Note: the PDK is modified. The flow below ran on IHP SG13G2 with a modified .lib file, in which the cells' delays, pin capacitances and power were randomly rescaled. The results are therefore not those of the original IHP SG13G2. The other PDK files (.lef, .gds, wire RC) are unchanged.

## config.mk

```make
export PLATFORM = ihp-sg13g2
export DESIGN_NAME = process_scheduler_flat
export DESIGN_NICKNAME = d
export VERILOG_FILES = /design/src/rtl/process_scheduler_if.sv /design/src/rtl/process_scheduler.sv /design/src/flat_wrapper.sv
export SDC_FILE = /design/constraint.sdc
export NUM_CORES = 1
export LEC_CHECK = 0
export BUFFER_PORTS_ARGS = -buffer_cell sg13g2_buf_2
export CAP_MARGIN = 5
export CORE_MARGIN = 24
export CORE_UTILIZATION = 47
export CTS_BUF_LIST = sg13g2_buf_4
export DETAILED_ROUTE_END_ITERATION = 8
export GPL_TIMING_DRIVEN = 1
export LIB_FILES = /design/modified/sg13g2_stdcell_typ_1p20V_25C.lib
export PLACE_DENSITY = 0.8
export RECOVER_POWER = 100
export SLEW_MARGIN = 20
export SYNTH_ARGS = -nofsm -noshare
export SYNTH_HDL_FRONTEND = slang
export SYNTH_SLANG_ARGS = --single-unit
```

## constraint.sdc

```tcl
create_clock -name clk -period 1.6 [get_ports clk]
set_input_delay 0.24 -clock clk [delete_from_list [all_inputs] [get_ports clk]]
set_output_delay 0.24 -clock clk [all_outputs]
set_load 0.01 [all_outputs]
```

## src/rtl/process_scheduler_if.sv

```systemverilog
// Bundle between the core (control unit + PC path) and process_scheduler.
// The core drives the trigger/create side; the scheduler drives PC load, mode and status.
interface process_scheduler_if #(
    parameter int NUM_PROC = 4,
    parameter int PC_WIDTH = 10
);
    localparam int PW = $clog2(NUM_PROC);

    // Triggers are plain levels sampled each cycle: exit/swap/step only count while busy is low,
    // proc_create counts in any cycle; nothing is queued or acknowledged.
    logic                step;
    logic [PC_WIDTH-1:0] cur_pc;
    logic                proc_swap;
    logic [31:0]         new_proc_num;
    logic                proc_exit;
    logic                proc_create;
    logic [31:0]         create_num;
    logic [PC_WIDTH-1:0] create_pc;

    logic [PW-1:0]       exec_proc;
    logic                kernel_mode;
    logic                busy;
    logic                pc_load;
    logic [PC_WIDTH-1:0] pc_value;
    logic [NUM_PROC-1:0] ready_mask;
    logic                bad_proc;
    logic [1:0]          state;

    modport master (
        output step, cur_pc, proc_swap, new_proc_num, proc_exit,
               proc_create, create_num, create_pc,
        input  exec_proc, kernel_mode, busy, pc_load, pc_value,
               ready_mask, bad_proc, state
    );

    modport slave (
        input  step, cur_pc, proc_swap, new_proc_num, proc_exit,
               proc_create, create_num, create_pc,
        output exec_proc, kernel_mode, busy, pc_load, pc_value,
               ready_mask, bad_proc, state
    );
endinterface

```

## src/rtl/process_scheduler.sv

```systemverilog
// Hardware process table with round-robin context switch (RUN->SAVE->PICK->LOAD).
// Define SCHED_PREEMPT_EN to add the instruction-count quantum preemption.
module process_scheduler #(
    parameter int NUM_PROC = 4,
    parameter int PC_WIDTH = 10,
    parameter int QUANTUM  = 64
) (
    input logic                clk,
    input logic                reset,
    process_scheduler_if.slave bus
);
    localparam int PW = $clog2(NUM_PROC);

    localparam logic [1:0] ST_RUN  = 2'd0;
    localparam logic [1:0] ST_SAVE = 2'd1;
    localparam logic [1:0] ST_PICK = 2'd2;
    localparam logic [1:0] ST_LOAD = 2'd3;

    localparam logic [1:0] K_EXIT  = 2'd0;
    localparam logic [1:0] K_SWAP  = 2'd1;
    localparam logic [1:0] K_QUANT = 2'd2;

    localparam logic [PC_WIDTH-1:0] PC_ONE = PC_WIDTH'(1);
    localparam logic [31:0]         NP32   = 32'(NUM_PROC);

    logic [1:0]          state_q, state_d;
    logic [1:0]          kind_q, kind_d;
    logic [PW-1:0]       exec_q, exec_d;
    logic [PW-1:0]       target_q, target_d;
    logic [PW-1:0]       pick_q, pick_d;
    logic                kernel_q, kernel_d;
    logic                pc_load_q, pc_load_d;
    logic                bad_q, bad_d;
    logic [PC_WIDTH-1:0] pc_value_q, pc_value_d;
    logic [NUM_PROC-1:0] ready_q, ready_d;
    logic [PC_WIDTH-1:0] table_q [NUM_PROC];
    logic [PC_WIDTH-1:0] table_d [NUM_PROC];

    logic          new_ok, create_ok, quantum_hit, rr_found;
    logic [PW-1:0] new_idx, create_idx, rr_pick;
    int            rr_slot;

    // Any set bit above PW-1 (or an index past NUM_PROC) makes the request invalid.
    assign new_ok     = (bus.new_proc_num < NP32);
    assign create_ok  = (bus.create_num < NP32);
    assign new_idx    = bus.new_proc_num[PW-1:0];
    assign create_idx = bus.create_num[PW-1:0];

`ifdef SCHED_PREEMPT_EN
    localparam logic [15:0] Q_LAST = 16'(QUANTUM - 1);

    logic [15:0] cnt_q, cnt_d;
    logic        cnt_step;

    assign cnt_step    = (state_q == ST_RUN) && bus.step && (exec_q != '0);
    assign quantum_hit = cnt_step && (cnt_q == Q_LAST);

    always_comb begin
        cnt_d = cnt_q;
        if (state_q == ST_LOAD) begin
            cnt_d = '0;
        end else if (cnt_step) begin
            cnt_d = (cnt_q == Q_LAST) ? 16'd0 : cnt_q + 16'd1;
        end
    end

    always_ff @(posedge clk) begin
        if (!reset) begin
            cnt_q <= '0;
        end else begin
            cnt_q <= cnt_d;
        end
    end
`else
    logic unused_step;

    assign unused_step = bus.step;
    assign quantum_hit = 1'b0;
`endif

    // Scan user slots upward from exec+1, wrapping within 1..NUM_PROC-1; the
    // current process comes up last, and slot 0 is the fallback.
    always_comb begin
        rr_found = 1'b0;
        rr_pick  = '0;
        rr_slot  = 0;
        for (int off = 1; off < NUM_PROC; off++) begin
            rr_slot = (exec_q == '0) ? off - 1 : int'(exec_q) - 1 + off;
            if (rr_slot >= NUM_PROC - 1) begin
                rr_slot = rr_slot - (NUM_PROC - 1);
            end
            rr_slot = rr_slot + 1;
            if (!rr_found && ready_q[rr_slot[PW-1:0]]) begin
                rr_found = 1'b1;
                rr_pick  = rr_slot[PW-1:0];
            end
        end
    end

    always_comb begin
        state_d    = state_q;
        kind_d     = kind_q;
        exec_d     = exec_q;
        target_d   = target_q;
        pick_d     = pick_q;
        kernel_d   = kernel_q;
        pc_load_d  = 1'b0;
        bad_d      = bad_q;
        pc_value_d = pc_value_q;
        ready_d    = ready_q;
        table_d    = table_q;

        case (state_q)
            ST_RUN: begin
                if (bus.proc_exit) begin
                    if (exec_q != '0) begin
                        state_d = ST_SAVE;
                        kind_d  = K_EXIT;
                    end else begin
                        bad_d = 1'b1;
                    end
                end else if (bus.proc_swap) begin
                    if (!new_ok || !ready_q[new_idx]) begin
                        bad_d = 1'b1;
                    end else if (new_idx != exec_q) begin
                        state_d  = ST_SAVE;
                        kind_d   = K_SWAP;
                        target_d = new_idx;
                    end
                end else if (quantum_hit) begin
                    state_d = ST_SAVE;
                    kind_d  = K_QUANT;
                end
            end
            ST_SAVE: begin
                if (kind_q == K_EXIT) begin
                    ready_d[exec_q] = 1'b0;
                end else if (kind_q == K_SWAP) begin
                    table_d[exec_q] = bus.cur_pc;
                end else begin
                    // Preempted on the retiring step, so resume after it.
                    table_d[exec_q] = bus.cur_pc + PC_ONE;
                end
                state_d = ST_PICK;
            end
            ST_PICK: begin
                pick_d  = (kind_q == K_SWAP) ? target_q : rr_pick;
                state_d = ST_LOAD;
            end
            ST_LOAD: begin
                exec_d     = pick_q;
                kernel_d   = (pick_q == '0);
                pc_value_d = table_q[pick_q];
                pc_load_d  = 1'b1;
                state_d    = ST_RUN;
            end
            default: state_d = ST_RUN;
        endcase

        // Never collides with the SAVE write: the running slot cannot be created.
        if (bus.proc_create) begin
            if (!create_ok || (create_idx == '0) || (create_idx == exec_q)) begin
                bad_d = 1'b1;
            end else begin
                table_d[create_idx] = bus.create_pc;
                ready_d[create_idx] = 1'b1;
            end
        end
    end

    always_ff @(posedge clk) begin
        if (!reset) begin
            state_q    <= ST_RUN;
            kind_q     <= K_EXIT;
            exec_q     <= '0;
            target_q   <= '0;
            pick_q     <= '0;
            kernel_q   <= 1'b1;
            pc_load_q  <= 1'b0;
            bad_q      <= 1'b0;
            pc_value_q <= '0;
            ready_q    <= NUM_PROC'(1);
            for (int i = 0; i < NUM_PROC; i++) begin
                table_q[i] <= '0;
            end
        end else begin
            state_q    <= state_d;
            kind_q     <= kind_d;
            exec_q     <= exec_d;
            target_q   <= target_d;
            pick_q     <= pick_d;
            kernel_q   <= kernel_d;
            pc_load_q  <= pc_load_d;
            bad_q      <= bad_d;
            pc_value_q <= pc_value_d;
            ready_q    <= ready_d;
            for (int i = 0; i < NUM_PROC; i++) begin
                table_q[i] <= table_d[i];
            end
        end
    end

    assign bus.exec_proc   = exec_q;
    assign bus.kernel_mode = kernel_q;
    assign bus.busy        = (state_q != ST_RUN);
    assign bus.pc_load     = pc_load_q;
    assign bus.pc_value    = pc_value_q;
    assign bus.ready_mask  = ready_q;
    assign bus.bad_proc    = bad_q;
    assign bus.state       = state_q;
endmodule

```

## src/flat_wrapper.sv

```systemverilog
// flat-port wrapper written by rule: the top's interface ports become plain ports
module process_scheduler_flat 
#(
    parameter int NUM_PROC = 4,
    parameter int PC_WIDTH = 10,
    parameter int QUANTUM  = 64
)
  (clk, reset, bus_step, bus_cur_pc, bus_proc_swap, bus_new_proc_num, bus_proc_exit, bus_proc_create, bus_create_num, bus_create_pc, bus_exec_proc, bus_kernel_mode, bus_busy, bus_pc_load, bus_pc_value, bus_ready_mask, bus_bad_proc, bus_state);
  process_scheduler_if #(.NUM_PROC(NUM_PROC), .PC_WIDTH(PC_WIDTH)) bus_i ();
  input logic clk;
  input logic reset;
  input wire logic [$bits(bus_i.step)-1:0] bus_step;
  input wire logic [$bits(bus_i.cur_pc)-1:0] bus_cur_pc;
  input wire logic [$bits(bus_i.proc_swap)-1:0] bus_proc_swap;
  input wire logic [$bits(bus_i.new_proc_num)-1:0] bus_new_proc_num;
  input wire logic [$bits(bus_i.proc_exit)-1:0] bus_proc_exit;
  input wire logic [$bits(bus_i.proc_create)-1:0] bus_proc_create;
  input wire logic [$bits(bus_i.create_num)-1:0] bus_create_num;
  input wire logic [$bits(bus_i.create_pc)-1:0] bus_create_pc;
  output wire logic [$bits(bus_i.exec_proc)-1:0] bus_exec_proc;
  output wire logic [$bits(bus_i.kernel_mode)-1:0] bus_kernel_mode;
  output wire logic [$bits(bus_i.busy)-1:0] bus_busy;
  output wire logic [$bits(bus_i.pc_load)-1:0] bus_pc_load;
  output wire logic [$bits(bus_i.pc_value)-1:0] bus_pc_value;
  output wire logic [$bits(bus_i.ready_mask)-1:0] bus_ready_mask;
  output wire logic [$bits(bus_i.bad_proc)-1:0] bus_bad_proc;
  output wire logic [$bits(bus_i.state)-1:0] bus_state;
  assign bus_i.step = bus_step;
  assign bus_i.cur_pc = bus_cur_pc;
  assign bus_i.proc_swap = bus_proc_swap;
  assign bus_i.new_proc_num = bus_new_proc_num;
  assign bus_i.proc_exit = bus_proc_exit;
  assign bus_i.proc_create = bus_proc_create;
  assign bus_i.create_num = bus_create_num;
  assign bus_i.create_pc = bus_create_pc;
  assign bus_exec_proc = bus_i.exec_proc;
  assign bus_kernel_mode = bus_i.kernel_mode;
  assign bus_busy = bus_i.busy;
  assign bus_pc_load = bus_i.pc_load;
  assign bus_pc_value = bus_i.pc_value;
  assign bus_ready_mask = bus_i.ready_mask;
  assign bus_bad_proc = bus_i.bad_proc;
  assign bus_state = bus_i.state;
  process_scheduler #(.NUM_PROC(NUM_PROC), .PC_WIDTH(PC_WIDTH), .QUANTUM(QUANTUM)) u_core (.clk(clk), .reset(reset), .bus(bus_i));
endmodule
```

## ihp-sg13g2_excerpts/config.mk

```make
# Some lines of ihp-sg13g2/config.mk
# The design's config.mk overrides what is set with ?=.
export DONT_USE_CELLS += \
sg13g2_lgcp_1 \
sg13g2_sighold \
sg13g2_slgcp_1 \
sg13g2_dfrbp_2
export MIN_ROUTING_LAYER    ?= Metal2
export MAX_ROUTING_LAYER    ?= Metal5
```

## ihp-sg13g2_excerpts/tech.lef

```lef
# Some lines of ihp-sg13g2/lef/sg13g2_tech.lef
LAYER Metal1
  TYPE ROUTING ;
  DIRECTION HORIZONTAL ;
  PITCH 0.42 ;
  WIDTH 0.16 ;
END Metal1
LAYER Metal2
  TYPE ROUTING ;
  DIRECTION VERTICAL ;
  PITCH 0.48 ;
  WIDTH 0.20 ;
END Metal2
LAYER Metal3
  TYPE ROUTING ;
  DIRECTION HORIZONTAL ;
  PITCH 0.42 ;
  WIDTH 0.20 ;
END Metal3
LAYER Metal4
  TYPE ROUTING ;
  DIRECTION VERTICAL ;
  PITCH 0.48 ;
  WIDTH 0.20 ;
END Metal4
LAYER Metal5
  TYPE ROUTING ;
  DIRECTION HORIZONTAL ;
  PITCH 0.42 ;
  WIDTH 0.20 ;
END Metal5
# Some lines of ihp-sg13g2/lef/sg13g2_stdcell.lef
SITE CoreSite
  CLASS CORE ;
  SIZE 0.48 BY 3.78 ;
END CoreSite
```

## ihp-sg13g2_excerpts/setRC.tcl

```tcl
# Some lines of ihp-sg13g2/setRC.tcl
# kohm/um and pF/um, for estimates until the routed wires are extracted.
set_layer_rc -layer Metal2 -resistance 2.53519E-03 -capacitance 1.69121E-04
set_layer_rc -layer Metal3 -resistance 1.54329E-03 -capacitance 1.82832E-04
set_layer_rc -layer Metal4 -resistance 6.31424E-04 -capacitance 1.66454E-04
set_layer_rc -layer Metal5 -resistance 6.84051E-04 -capacitance 8.57431E-05
set_wire_rc -signal -resistance 2.07259E-03 -capacitance 1.73072E-04
set_wire_rc -clock -resistance 2.48603E-03 -capacitance 1.44812E-04
```

## ihp-sg13g2_excerpts/modified/cells.lib

```liberty
/* Modified .lib (not the original IHP SG13G2 values) */
/* An excerpt, not the whole library; the values are the modified ones that the flow read. It holds,
   for a selection of cell families, the type with the most instances after synthesis of the first
   run. It also covers part of the worst setup path after layout of the first run. Some of that
   path's arcs have their delay table, with only the index points near the path's slews and loads.
   Where several tables fit an arc's edges, the slowest sets its delay; tables that set no delay on
   this path are left out. The other tables are samples, cut to their first index points. Other
   cells, attributes and tables are omitted. */
/* /design/modified/sg13g2_stdcell_typ_1p20V_25C.lib (modified) */
library (sg13g2_stdcell_typ_1p20V_25C) {
  delay_model : table_lookup;
  capacitive_load_unit (1,pf);
  leakage_power_unit : "1pW";
  time_unit : "1ns";
  voltage_unit : "1V";
  nom_voltage : 1.2;
  power_lut_template (POWER_7x7ds1) {
    variable_1 : input_transition_time;
    variable_2 : total_output_net_capacitance;
  }
  lu_table_template (TIMING_DELAY_7x7ds1) {
    variable_1 : input_net_transition;
    variable_2 : total_output_net_capacitance;
  }
  power_lut_template (passive_POWER_7x1ds1) {
    variable_1 : input_transition_time;
  }
  cell (sg13g2_a21o_1) {
    area : 12.7008;
    pin (X) {
      direction : "output";
      function : "((A1*A2)+B1)";
      timing () {
        related_pin : "A2";
        timing_sense : positive_unate;
        timing_type : combinational;
        when : "!B1";
        cell_rise (TIMING_DELAY_7x7ds1) {
          index_1 ("0.0966, 0.174");
          index_2 ("0.0234, 0.039, 0.0648");
          values ( \
            "0.1927, 0.23748, 0.310868", \
            "0.218563, 0.263417, 0.336928" \
          );
        }
      }
    }
    pin (A1) {
      direction : "input";
      capacitance : 0.00211971;
    }
    pin (A2) {
      direction : "input";
      capacitance : 0.00218973;
    }
    pin (B1) {
      direction : "input";
      capacitance : 0.00205267;
    }
  }
  cell (sg13g2_a21oi_1) {
    area : 9.072;
    cell_leakage_power : 96.1607;
    pin (Y) {
      direction : "output";
      function : "!((A1*A2)+B1)";
      internal_power () {
        related_pin : "B1";
        rise_power (POWER_7x7ds1) {
          index_1 ("0.0186, 0.0966");
          index_2 ("0.001, 0.0234");
          values ( \
            "0.00308669, 0.00370255", \
            "0.00300488, 0.00336001" \
          );
        }
      }
    }
    pin (A1) {
      direction : "input";
      capacitance : 0.00235086;
    }
    pin (A2) {
      direction : "input";
      capacitance : 0.0023786;
    }
    pin (B1) {
      direction : "input";
      capacitance : 0.00224507;
    }
  }
  cell (sg13g2_and4_1) {
    area : 14.5152;
    cell_leakage_power : 171.657;
    pin (X) {
      direction : "output";
      function : "(A*B*C*D)";
      timing () {
        related_pin : "A";
        timing_sense : positive_unate;
        timing_type : combinational;
        cell_rise (TIMING_DELAY_7x7ds1) {
          index_1 ("0.0186, 0.0966, 0.174");
          index_2 ("0.001, 0.0234");
          values ( \
            "0.0967155, 0.167152", \
            "0.122281, 0.193301", \
            "0.143161, 0.214961" \
          );
        }
      }
    }
    pin (A) {
      direction : "input";
      capacitance : 0.0020143;
    }
    pin (B) {
      direction : "input";
      capacitance : 0.00212142;
    }
    pin (C) {
      direction : "input";
      capacitance : 0.00211751;
    }
    pin (D) {
      direction : "input";
      capacitance : 0.00212428;
    }
  }
  cell (sg13g2_buf_1) {
    area : 7.2576;
    cell_leakage_power : 174.301;
    pin (X) {
      direction : "output";
      function : "A";
    }
    pin (A) {
      direction : "input";
      capacitance : 0.00187861;
    }
  }
  cell (sg13g2_buf_4) {
    area : 14.5152;
    pin (X) {
      direction : "output";
      function : "A";
      timing () {
        related_pin : "A";
        timing_sense : positive_unate;
        timing_type : combinational;
        cell_rise (TIMING_DELAY_7x7ds1) {
          index_1 ("0.0966, 0.174, 0.3294");
          index_2 ("0.001, 0.0936, 0.156");
          values ( \
            "0.15421, 0.259415, 0.319411", \
            "0.194635, 0.303228, 0.362992", \
            "0.254842, 0.370786, 0.429039" \
          );
        }
      }
    }
    pin (A) {
      direction : "input";
      capacitance : 0.00307278;
    }
  }
  cell (sg13g2_dfrbpq_1) {
    area : 48.9888;
    cell_leakage_power : 801.51;
    pin (Q) {
      direction : "output";
      function : "IQ";
      timing () {
        related_pin : "CLK";
        timing_sense : non_unate;
        timing_type : rising_edge;
        cell_rise (TIMING_DELAY_7x7ds1) {
          index_1 ("0.0186, 0.0966, 0.174");
          index_2 ("0.0234, 0.039, 0.0648");
          values ( \
            "0.194969, 0.233087, 0.296333", \
            "0.228538, 0.266758, 0.329688", \
            "0.25102, 0.28923, 0.352151" \
          );
        }
      }
    }
    pin (CLK) {
      direction : "input";
      capacitance : 0.00210496;
      internal_power () {
        rise_power (passive_POWER_7x1ds1) {
          index_1 ("0.0186, 0.0966");
          values ( \
            "0.0149132, 0.0143917" \
          );
        }
      }
    }
    pin (D) {
      direction : "input";
      capacitance : 0.00107891;
    }
    pin (RESET_B) {
      direction : "input";
      capacitance : 0.00386586;
    }
    ff (IQ,IQN) {
      clear : "RESET_B'";
      clocked_on : "CLK";
      next_state : "D";
    }
  }
  cell (sg13g2_inv_1) {
    area : 5.4432;
    cell_leakage_power : 77.4939;
    pin (Y) {
      direction : "output";
      function : "!(A)";
      timing () {
        related_pin : "A";
        timing_sense : negative_unate;
        timing_type : combinational;
        cell_fall (TIMING_DELAY_7x7ds1) {
          index_1 ("0.0186, 0.0966, 0.174");
          index_2 ("0.001, 0.0234");
          values ( \
            "0.0264455, 0.0959571", \
            "0.05278, 0.156741", \
            "0.067041, 0.20202" \
          );
        }
      }
    }
    pin (A) {
      direction : "input";
      capacitance : 0.0030395;
    }
  }
  cell (sg13g2_mux2_1) {
    area : 18.144;
    cell_leakage_power : 211.852;
    pin (X) {
      direction : "output";
      function : "(!S*A0)+(S*A1)";
      timing () {
        related_pin : "A0";
        timing_sense : positive_unate;
        timing_type : combinational;
        cell_rise (TIMING_DELAY_7x7ds1) {
          index_1 ("0.0186, 0.0966, 0.174");
          index_2 ("0.001, 0.0234, 0.039");
          values ( \
            "0.0590995, 0.111927, 0.145133", \
            "0.0856657, 0.138743, 0.172021", \
            "0.103744, 0.157489, 0.190874" \
          );
        }
      }
    }
    pin (A0) {
      direction : "input";
      capacitance : 0.00230786;
    }
    pin (A1) {
      direction : "input";
      capacitance : 0.00239423;
    }
    pin (S) {
      direction : "input";
      capacitance : 0.00419176;
    }
  }
  cell (sg13g2_nand2_1) {
    area : 7.2576;
    cell_leakage_power : 80.4331;
    pin (Y) {
      direction : "output";
      function : "!(A*B)";
      timing () {
        related_pin : "A";
        timing_sense : negative_unate;
        timing_type : combinational;
        cell_rise (TIMING_DELAY_7x7ds1) {
          index_1 ("0.0186, 0.0966, 0.174");
          index_2 ("0.001, 0.0234, 0.039");
          values ( \
            "0.0308965, 0.11813, 0.176931", \
            "0.0594396, 0.176138, 0.237036", \
            "0.0736838, 0.222099, 0.29027" \
          );
        }
      }
    }
    pin (A) {
      direction : "input";
      capacitance : 0.00294365;
    }
    pin (B) {
      direction : "input";
      capacitance : 0.00303768;
    }
  }
  cell (sg13g2_nor3_1) {
    area : 9.072;
    pin (Y) {
      direction : "output";
      function : "!(A+B+C)";
      timing () {
        related_pin : "C";
        timing_sense : negative_unate;
        timing_type : combinational;
        cell_rise (TIMING_DELAY_7x7ds1) {
          index_1 ("0.0186, 0.0966, 0.174");
          index_2 ("0.001, 0.0234, 0.039");
          values ( \
            "0.0802562, 0.373618, 0.573075", \
            "0.116695, 0.416567, 0.616806", \
            "0.140741, 0.460845, 0.660627" \
          );
        }
      }
    }
    pin (A) {
      direction : "input";
      capacitance : 0.0033723;
    }
    pin (B) {
      direction : "input";
      capacitance : 0.00338493;
    }
    pin (C) {
      direction : "input";
      capacitance : 0.00324661;
    }
  }
  cell (sg13g2_nor3_2) {
    area : 16.3296;
    cell_leakage_power : 155.996;
    pin (Y) {
      direction : "output";
      function : "!(A+B+C)";
      internal_power () {
        related_pin : "C";
        rise_power (POWER_7x7ds1) {
          index_1 ("0.0186, 0.0966, 0.174");
          index_2 ("0.001, 0.0468");
          values ( \
            "0.0111247, 0.0126146", \
            "0.0107846, 0.0117516", \
            "0.0113015, 0.0113975" \
          );
        }
      }
    }
    pin (A) {
      direction : "input";
      capacitance : 0.00645085;
    }
    pin (B) {
      direction : "input";
      capacitance : 0.00644202;
    }
    pin (C) {
      direction : "input";
      capacitance : 0.00624047;
    }
  }
  cell (sg13g2_o21ai_1) {
    area : 9.072;
    cell_leakage_power : 195.026;
    pin (Y) {
      direction : "output";
      function : "!((A1+A2)*B1)";
      timing () {
        related_pin : "A1";
        timing_sense : negative_unate;
        timing_type : combinational;
        cell_rise (TIMING_DELAY_7x7ds1) {
          index_1 ("0.0966, 0.174, 0.3294");
          index_2 ("0.001, 0.0234");
          values ( \
            "0.123953, 0.332842", \
            "0.148049, 0.368895", \
            "0.182234, 0.434877" \
          );
        }
      }
    }
    pin (A1) {
      direction : "input";
      capacitance : 0.00262981;
    }
    pin (A2) {
      direction : "input";
      capacitance : 0.00260567;
    }
    pin (B1) {
      direction : "input";
      capacitance : 0.00250351;
    }
  }
  cell (sg13g2_or4_1) {
    area : 14.5152;
    cell_leakage_power : 134.038;
    pin (X) {
      direction : "output";
      function : "(A+B+C+D)";
      timing () {
        related_pin : "A";
        timing_sense : positive_unate;
        timing_type : combinational;
        cell_rise (TIMING_DELAY_7x7ds1) {
          index_1 ("0.0186, 0.0966, 0.174");
          index_2 ("0.001, 0.0234");
          values ( \
            "0.070252, 0.142679", \
            "0.115055, 0.187323", \
            "0.146015, 0.219567" \
          );
        }
      }
    }
    pin (A) {
      direction : "input";
      capacitance : 0.0020444;
    }
    pin (B) {
      direction : "input";
      capacitance : 0.00197275;
    }
    pin (C) {
      direction : "input";
      capacitance : 0.00194687;
    }
    pin (D) {
      direction : "input";
      capacitance : 0.00188201;
    }
  }
  cell (sg13g2_tiehi) {
    area : 7.2576;
    cell_leakage_power : 56.3241;
    pin (L_HI) {
      direction : "output";
      function : "1";
    }
  }
  cell (sg13g2_xnor2_1) {
    area : 14.5152;
    cell_leakage_power : 218.139;
    pin (Y) {
      direction : "output";
      function : "!(A^B)";
      timing () {
        related_pin : "A";
        timing_sense : non_unate;
        timing_type : combinational;
        cell_rise (TIMING_DELAY_7x7ds1) {
          index_1 ("0.0186, 0.0966, 0.174");
          index_2 ("0.001, 0.0234, 0.039");
          values ( \
            "0.0669072, 0.22929, 0.339907", \
            "0.100783, 0.268857, 0.379921", \
            "0.121828, 0.303031, 0.415055" \
          );
        }
      }
    }
    pin (A) {
      direction : "input";
      capacitance : 0.0047223;
    }
    pin (B) {
      direction : "input";
      capacitance : 0.00427418;
    }
  }
}
```

# results with the modified .lib
# The excerpt's cells in the synthesized netlist of the first run
[synth_cell_usage]
columns = ["cell", "count", "area_um2"]
rows = [
  ["dfrbpq_1", 66, 3233.3],
  ["a21oi_1", 43, 390.1],
  ["nor3_2", 40, 653.2],
  ["o21ai_1", 36, 326.6],
  ["nand2_1", 30, 217.7],
  ["mux2_1", 21, 381.0],
  ["buf_1", 19, 137.9],
  ["and4_1", 14, 203.2],
  ["buf_4", 7, 101.6],
  ["inv_1", 7, 38.1],
  ["nor3_1", 3, 27.2],
  ["xnor2_1", 2, 29.0],
  ["or4_1", 1, 14.5],
  ["a21o_1", 1, 12.7],
  ["tiehi", 1, 7.3],
  ["other types (19)", 137, 1986.3],
  ["all cells", 428, 7759.7],
]

# Cell delays on the worst setup path of the routed design of the first run
# With extracted wires. A load is pins plus wire; the timer also models wire resistance, so a delay can differ from the table's value at that load.
[layout_path_start]
path_type = "register -> register"
launch_clock_arrival_ns = 0.3894
[layout_path_arcs]
columns = ["cell", "pins", "edge_in_out", "wire_delay_in_ns", "input_transition_ns", "load_cap_pF", "cell_delay_ns"]
rows = [
  ["dfrbpq_1", "CLK->Q", "rise->rise", 0.0000, 0.0570, 0.0428, 0.2581],
  ["inv_1", "A->Y", "rise->fall", 0.0016, 0.1572, 0.0165, 0.1525],
  ["o21ai_1", "A1->Y", "fall->rise", 0.0001, 0.1168, 0.0096, 0.2113],
  ["a21o_1", "A2->X", "rise->rise", 0.0001, 0.1699, 0.0457, 0.2804],
  ["buf_4", "A->X", "rise->rise", 0.0004, 0.1964, 0.0498, 0.2609],
  ["nor3_2", "B->Y", "rise->fall", 0.0003, 0.0950, 0.0041, 0.0838],
  ["nor3_1", "C->Y", "fall->rise", 0.0000, 0.0555, 0.0022, 0.1130],
]
[layout_path_end]
arrival_time_ns = 1.7519
required_ns = 1.8688
path_slack_ns = 0.1169

# results with the modified .lib
==> results of run 1 <==
[flip-flops by register name (all words and copies together) (netlist names)]
name                    flops
u_core.bus.bad_proc         1
u_core.bus.exec_proc        2
u_core.bus.kernel_mode      1
u_core.bus.pc_load          1
u_core.bus.pc_value        10
u_core.bus.ready_mask       4
u_core.bus.state            2
u_core.kind_q               1
u_core.pick_q               2
u_core.table_q             40
u_core.target_q             2
[final timing paths]
path | start | end | slack, ns | cells past startpoint
setup / recovery | u_core.bus.exec_proc[0] | u_core.table_q[19] | 0.12 | 6
hold / removal | bus_cur_pc[7] | u_core.table_q[37] | 0.09 | 3
setup reg to reg | u_core.bus.exec_proc[0] | u_core.table_q[19] | 0.12 | 6
hold reg to reg | u_core.bus.pc_value[0] | u_core.bus.pc_value[0] | 0.29 | 2
[worst reg2reg max path, stage delays in order (launching register included)]
cell and delay [ns]:
sg13g2_dfrbpq_1 0.26, sg13g2_inv_1 0.15, sg13g2_o21ai_1 0.21, sg13g2_a21o_1 0.28, sg13g2_buf_4 0.26, sg13g2_nor3_2 0.08, sg13g2_nor3_1 0.11
[report_power, final]
group	internal, mW	switching [mW]	total [mW]
clock network	0.603	0.374	0.978
registers	3.01	0.0102	3.02
logic	0.218	0.125	0.343
[metal layers]
layer	part of all wire	track usage	wire [um]	vias to the layer above
Metal1	-	-	-	2018
Metal2	0.56	0.2098	10160	1774
Metal3	0.42	0.1210	7603	77
Metal4	0.020	0	356	0
Metal5	0	0	0	-
[layout make-up]
type	instances	area [um^2]
tie	66	479.0
multi-input combinational	308	3814
inverter	7	38.10
timing repair buffer	185	1548
fill	901	6552
clock inverter	14	76.20
sequential	66	3233
clock buffer	17	246.8
[through the flow]
step | cell area, um^2 | instances | util | total power, mW
after CTS | 9509 | 659 | 0.5948 | 4.349
after global routing | 9435 | 663 | 0.5902 | 4.443
final | 9435 | 663 | 0.5902 | 4.337
after detailed placement | 9186 | 628 | 0.5746 | 3.405
after floorplan | 8232 | 493 | - | 3.252
after global placement | 9186 | 628 | 0.5746 | 3.398
[synth_stat cells]
cell type / number
sg13g2_mux2_1: 21
sg13g2_a21oi_2: 19
sg13g2_nand2_1: 30
sg13g2_nor3_2: 40
sg13g2_nor2b_1: 16
sg13g2_mux4_1: 11
sg13g2_nor2_1: 9
sg13g2_nand3b_1: 1
sg13g2_tiehi: 1
sg13g2_and3_1: 1
sg13g2_a21o_1: 1
sg13g2_o21ai_1: 36
sg13g2_nor4_2: 8
sg13g2_buf_2: 11
sg13g2_buf_1: 19
sg13g2_or4_1: 1
sg13g2_nand2b_1: 12
sg13g2_xnor2_1: 2
sg13g2_a21oi_1: 43
sg13g2_nor4_1: 6
sg13g2_a22oi_1: 13
sg13g2_a221oi_1: 1
sg13g2_buf_8: 7
sg13g2_nand3_1: 8
sg13g2_nor3_1: 3
sg13g2_dfrbpq_1: 66
sg13g2_and4_1: 14
sg13g2_nand4_1: 5
sg13g2_nor2_2: 3
sg13g2_buf_4: 7
sg13g2_buf_16: 2
sg13g2_inv_1: 7
sg13g2_or2_1: 1
sg13g2_and2_1: 3
[repair_timing]
item	CTS	global route
setup buffers	0	4
resized for setup	0	3
hold buffers	0	0
endpoints found under the setup margin	0	28
[logic make-up (layout without fill, tap and decap cells)]
group | after synthesis | count (layout) | synth area share
XOR/XNOR | 2 | 2 | 0.003741
buffers and inverters | 53 | 223 | 0.08160
multiplexers | 32 | 32 | 0.1031
AO/OA/AOI/OAI | 113 | 113 | 0.1496
flip-flops | 66 | 66 | 0.4167
AND/OR/NAND/NOR | 161 | 161 | 0.2443
other | 1 | 66 | 0.0009353
==> results.md, run 1 <==
Run status:
- The flow ran to the end, but the final reports show violations.
- The checks that failed: max-fanout violations.

Timing:
- The count of final max-slew check failures is 0.
- The tightest hold path in the finished design has a slack of around 0.09 ns.
- The number of failing setup endpoints in the final timing report is 0.
- The number of max-fanout violations in the final report is 1.
- At the pin with the least slew margin, the transition time is roughly 0.30 ns.
- Dividing the final minimum period by the clock period gives 0.9269.
- Clock skew on the completed layout was measured at ~0.0091 ns.
- The minimum period implied by the final worst setup slack is approximately 1.5 ns.
- The final worst-path setup slack is about 0.12 ns.
- The maximum operating frequency is just under 700 MHz.
- The max-slew headroom at the worst pin is 0.8793.
- The final setup TNS is 0 ns.
- The final count of hold timing violations was 0.

Flow run:
- The max-cap violation count is 0.

Yosys:
- The dominant cell type by area after synthesis is sg13g2_dfrbpq_1.
- After synthesis, the cell types taking the most area are sg13g2_dfrbpq_1 (42%), sg13g2_nor3_2 (8.4%), sg13g2_mux4_1 (5.4%).
- Synthesis produced roughly 430 cells.
- The combined area of all synthesized cells is between 7000 and 8000 um^2.
- The synthesized design contains between 60 and 70 register bits.
- The portion of the post-synthesis area used by sequential elements is 0.4167.
- For this run, the number of Yosys warnings is 1.
- The top cell type's share of synthesized area is 0.4167.
- The average instance in the mapped netlist occupies 18.13 um^2.
- In this run, distinct cell masters in the synthesized netlist total 34.

Drt:
- The number of detailed-route iterations in the first pass is 4.
- Summing over every cut layer, the via total after detailed routing is around 3900.
- The number of routed nets with antenna violations is 0.
- After detailed routing, the total wire length is 18120 um.
- The routed length per placed instance is 27.32 um.
- Dividing the detail-routed via count by the number of cells gives 5.836.
- The count of routing violations after the opening detailed-route iteration is around 170.
- In the routed design, unresolved DRC markers number 0.

Floorplan:
- Across the placement rows, the number of tap cells is 0.
- During I/O placement, the number of pins put on the boundary was between 100 and 150.
- The initial cell density of the core is 0.4854.
- The die outline area is 31150 um^2.
- The floorplan step set the die width to between 150 and 200 um.
- In this run the standard cell core region covers around 16000 um^2.
- Measured along the y axis, the die boundary spans approximately 180 um.
- The row count is 33.

Clock network:
- For the worst-skew pair, the clock arrives at the later sink with an insertion delay of a little under 0.4 ns.
- Buffers inserted during clock tree synthesis total 17.
- After clock tree synthesis, the clock-pin slew on the worst setup and hold paths is 0.06 ns.
- The H-tree was split into 4 levels.
- The cell at the root of the clock tree is sg13g2_buf_4.
- The CTS tree is done.
- For this design, the sink count on the clock tree is 66.
- The clock passes through at most 2 buffers.

Placed design:
- The routability congestion estimate is around 0.56.
- Detailed placement ended at an HPWL of approximately 15000 um.
- At the placement stage, the worst setup path has a slack of -0.1205 ns.
- During placement, the flow inserted port buffers numbering 110.

Cells and area:
- The area growth from synthesis to layout is 21.58%.
- Leaving out fill and tap cells, the most frequent cells in the layout are sg13g2_buf_2 (109), sg13g2_buf_1 (75), sg13g2_dfrbpq_1 (66), sg13g2_tiehi (66), sg13g2_a21oi_1 (45).
- The final antenna diode count is 0.
- The net count of the finished layout is roughly 740.
- Leaving out fill and tap cells, the most frequent cell in the layout is sg13g2_buf_2.
- Of the cells placed in the final design, the portion with a size suffix greater than 1 is 0.2805.

Critical path:
- The endpoint kind of the worst setup timing path is a flip-flop.
- The highest cell delay on the worst timing path is between 0.2 and 0.3 ns.
- The type of the worst setup path is reg2reg.
- The number of buffers and inverters on the critical path is 2.
- Among all stages on the critical path, the largest delay is contributed by sg13g2_a21o_1.
- The dominant delay contributor by cell family on the critical path is compound AO/OA/AOI/OAI gates.
- STA puts the critical path data arrival time at between 1.5 and 2 ns.
- The worst setup path is launched from a flip-flop.
- STA puts the critical path data required time at between 1.5 and 2 ns.
- The worst-path maximum fanout is 8.
- Traced cell by cell, the critical path runs through inv_1 -> o21ai_1 -> a21o_1 -> buf_4 -> nor3_2 -> nor3_1.

GRT:
- The initial antenna violation count is 0.
- The via count of the first global-routing pass is approximately 4100.
- The total overflow left after global routing is 0.
- The global-route wire length before repair is around 28000 um.
- For this run, the total global-route usage over all layers was measured as 0.08022.
- Entering global routing, the biggest net connects 17 pins.

Power and ir drop:
- The analysis attributes to cell leakage a power of between 400 and 500 nW.
- In this run the power density over the cells is around 460 nW/um^2.
- Across the VDD grid, the largest voltage drop is around 0.0073 V.

Min path:
- In this run the worst hold path is classified as in2reg.
No activity file was read; power rests on OpenSTA's default activity.
==> inputs of run 2 (changes only) <==
- clock period: 1.6 -> 1.7 ns (I/O delays scaled with it)
# results with the modified .lib
==> run 2 against run 1 <==
Die area did not move. Critical path depth is 2 higher. Routed wire length is 1.2% lower. Non-clock buffer count decreased by 10. Maximum frequency is 5.2% lower. Sequential power down 6%. Global-route usage shrank 0.18 points. Clock power fell by 5.7%. Final area shrank 1.4%. The flow still finishes with violations (max-fanout violations). Clock-buffer cell count unchanged. Core utilization is 0.81 points lower. Combinational power fell by 7.6%. Critical endpoint is now u_core.table_q[17].
==> results.md, run 2 (synthesis gave the netlist of run 1 again) <==
Run status:
- The run finished, with violations left.
- The checks that failed: max-fanout violations.

GRT:
- The via count of the first global-routing pass is 4077 (-0.90%).
- The aggregate global routing overflow is 0 (unchanged).
- The maximum number of pins on one net before global-route repair is 17 (unchanged).
- The global-route wire length before repair is 27440 um (-2.2%).
- The global router's overall resource usage was 0.07841 (-0.001810).
- The initial antenna violation count was 0 (unchanged).

Cells and area:
- The final antenna diode count is 0 (unchanged).
- The fill cell instance count of the final layout is 887 (-1.6%).
- The area growth from synthesis to layout is 19.92%.
- The flip-flop count of the largest register after layout was 40 (unchanged).
- The most frequent standard cell in the layout excluding fill and tap cells is sg13g2_buf_2.
- The layout cell share with drive strength beyond 1 was 0.2634 (-0.01714).
- The cell area after layout was 9306 um^2 (-1.4%).
- The register with the most flip-flops in the final layout is u_core.table_q.
- The top cell types in the final layout, fill and taps aside, are sg13g2_buf_2 (100), sg13g2_buf_1 (75), sg13g2_dfrbpq_1 (66), sg13g2_tiehi (66), sg13g2_a21oi_1 (45).
- The net count of the finished layout is 731 (-1.3%).

Floorplan:
- The row count is 33 (unchanged).
- The core box area is 15990 um^2 (unchanged).
- The boundary pin count is 112 (unchanged).
- The die outline width came to 176.5 um (unchanged).
- The die outline area is 31150 um^2 (unchanged).
- The number of well taps is 0 (unchanged).
- The initial cell density of the core came to 0.4854 (unchanged).
- The y dimension of the die is 176.5 um (unchanged).

Timing:
- The number of max-fanout violations in the final report was 1 (unchanged).
- The transition time at the pin with the least slew margin is 0.3784 ns (+0.07572 ns).
- The max-slew headroom at the worst pin is 0.8491 (-0.03020).
- The number of failing setup endpoints in the final timing report is 0 (unchanged).
- The minimum period implied by the final worst setup slack came to 1.565 ns (+0.08146 ns).
- The post-route clock period utilization came to 0.9203 (-0.006608).
- The final worst-path setup slack is 0.1354 ns (+0.01854 ns).
- The maximum operating frequency is 639.2 MHz (-5.2%).
- The count of final max-slew check failures is 0 (unchanged).
- The final setup skew is 0.008900 ns (-0.0002342 ns).
- The final count of hold timing violations was 0 (unchanged).

Clock network:
- The total CTS buffers is 17 (unchanged).
- The cell at the root of the clock tree is sg13g2_buf_4.
- The latest clock arrival within the worst-skew pair is 0.39 ns (about the same).
- The number of H-tree levels is 4 (unchanged).
- The CTS tree is done.
- The total of hold buffers inserted after clock tree synthesis is 0 (unchanged).
- The clock transition at the registers of the reported paths came to 0.06 ns (about the same).
- The number of clock sinks seen by CTS came to 66 (unchanged).
- The clock tree buffer depth is 2 (unchanged).

Placed design:
- The count of input and output buffers is 110 (unchanged).
- The total placed instance area is 9110 um^2 (-0.83%).
- The routability congestion estimate was 0.5601 (about the same).
- The pre-CTS setup slack is -0.06768 ns (+0.05286 ns).
- The final HPWL from detailed placement is 14790 um (-3.5%).

Critical path:
- The highest cell delay on the worst timing path is 0.27 ns (about the same).
- The endpoint kind of the worst setup timing path is a flip-flop.
- The data required time at the worst endpoint is 1.96 ns (+0.09 ns).
- The most numerous cell type found on the critical path is sg13g2_buf_1.
- The worst-path maximum fanout is 7 (-1).
- The worst setup path is launched from a flip-flop.
- The critical path is of the reg2reg type.
- Walking the worst path, the cells encountered are nand3b_1 -> buf_2 -> buf_1 -> nor2_2 -> buf_1 -> mux2_1 -> a21oi_2 -> nor3_1.
- The count of buffering cells on the critical path with inverters included was 3 (+1).
- The worst endpoint data arrival time is 1.83 ns (+0.08 ns).
- Among all stages on the critical path, the largest delay is contributed by sg13g2_buf_1.
- In this design, the largest share of critical-path delay is due to buffers and inverters.

Power and ir drop:
- The switching share of power came to 0.1181 (+0.0005117).
- The share of power burned in combinational logic came to 0.078 (about the same).
- The cell leakage power is 477.6 nW (+2.2%).
- The post-route total power is 4.078 mW (-6.0%).
- The power per cell area is 438.2 nW/um^2 (-4.7%).
- The internal power summed over all cells was 3.596 mW (-6.0%).
- The clock network power share is 0.226 (about the same).
- The net switching power is 481.4 uW (-5.6%).
- The maximum vdd drop is 0.004978 V (-31%).
- The part of the total power dissipated in sequential elements is 0.696 (about the same).

Drt:
- The total via count in the routed design is 3877 (+0.21%).
- The number of detailed-route iterations in the first pass came to 5 (+1).
- The number of design rule violations left after detail routing is 0 (unchanged).
- The mean number of vias per cell came to 5.937 (+1.7%).
- The count of routing violations after the opening detailed-route iteration is 224 (+35%).
- The number of routed nets with antenna violations is 0 (unchanged).
- The routed length per placed instance is 27.40 um (+0.28%).
- The wire length reported by the detailed router is 17890 um (-1.2%).

Flow run:
- The max-cap violation count is 0 (unchanged).

Min path:
- The class of the worst hold path is in2reg.
-- run 2: path summary, 6_finish.rpt --
path | from | to | slack (ns) | cells past startpoint
setup reg to reg | u_core.kind_q[0] | u_core.table_q[17] | 0.14 | 8
hold / removal | bus_cur_pc[7] | u_core.table_q[37] | 0.10 | 3
hold reg to reg | u_core.bus.pc_value[0] | u_core.bus.pc_value[0] | 0.28 | 2
setup / recovery | u_core.kind_q[0] | u_core.table_q[17] | 0.14 | 8
-- run 2: stage by stage --
stage	util	cells	TNS, ns	hold slack (ns)
finish	0.5821	653	0	0.1046
detailed placement	0.5699	620	-0.6774	0.2763
global placement	0.5699	620	0	0.2714
global route	0.5821	653	-0.002515	0.05983
CTS	0.5901	651	0	0.08280
floorplan	-	493	0	0.2598
-- run 2: worst register-to-register path: stages, from the launching register on --
cell	delay [ns]
sg13g2_dfrbpq_1	0.23
sg13g2_nand3b_1	0.16
sg13g2_buf_2	0.19
sg13g2_buf_1	0.14
sg13g2_nor2_2	0.15
sg13g2_buf_1	0.27
sg13g2_mux2_1	0.12
sg13g2_a21oi_2	0.03
sg13g2_nor3_1	0.14
-- run 2: layout make-up --
| class | instances | area (um^2) | share of cell area |
|---|---|---|---|
| clock inverters | 14 | 76.20 | 0.008189 |
| inverters | 7 | 38.10 | 0.004094 |
| tie cells | 66 | 479.0 | 0.05147 |
| clock buffers | 17 | 246.8 | 0.02652 |
| multi-input cells | 308 | 3781 | 0.4063 |
| repair buffers | 175 | 1452 | 0.1560 |
| flip-flops and latches | 66 | 3233 | 0.3474 |
-- run 2: routing by layer --
metal / vias to the layer above / GRT usage / wire length (um)
Metal1: 1993 / - / -
Metal3: 97 / 0.1181 / 7483
Metal2: 1787 / 0.2053 / 9933
Metal4: 0 / 0 / 475
Metal5: - / 0 / 0
-- run 2: power by group through the flow --
stage	clock, mW	sequential (mW)	combinational [mW]
2_1_floorplan	0	2.88	0.178
4_1_cts	0.937	2.84	0.319
6_report	0.922	2.84	0.317
3_5_place_dp	0	2.89	0.318
5_1_grt	1.00	2.83	0.338
3_3_place_gp	0	2.89	0.312
-- run 2: repair_timing --
item | 4_1_cts | 5_1_grt
setup buffers | 0 | 2
setup endpoints to repair | 0 | 25
gates resized for setup | 0 | 3
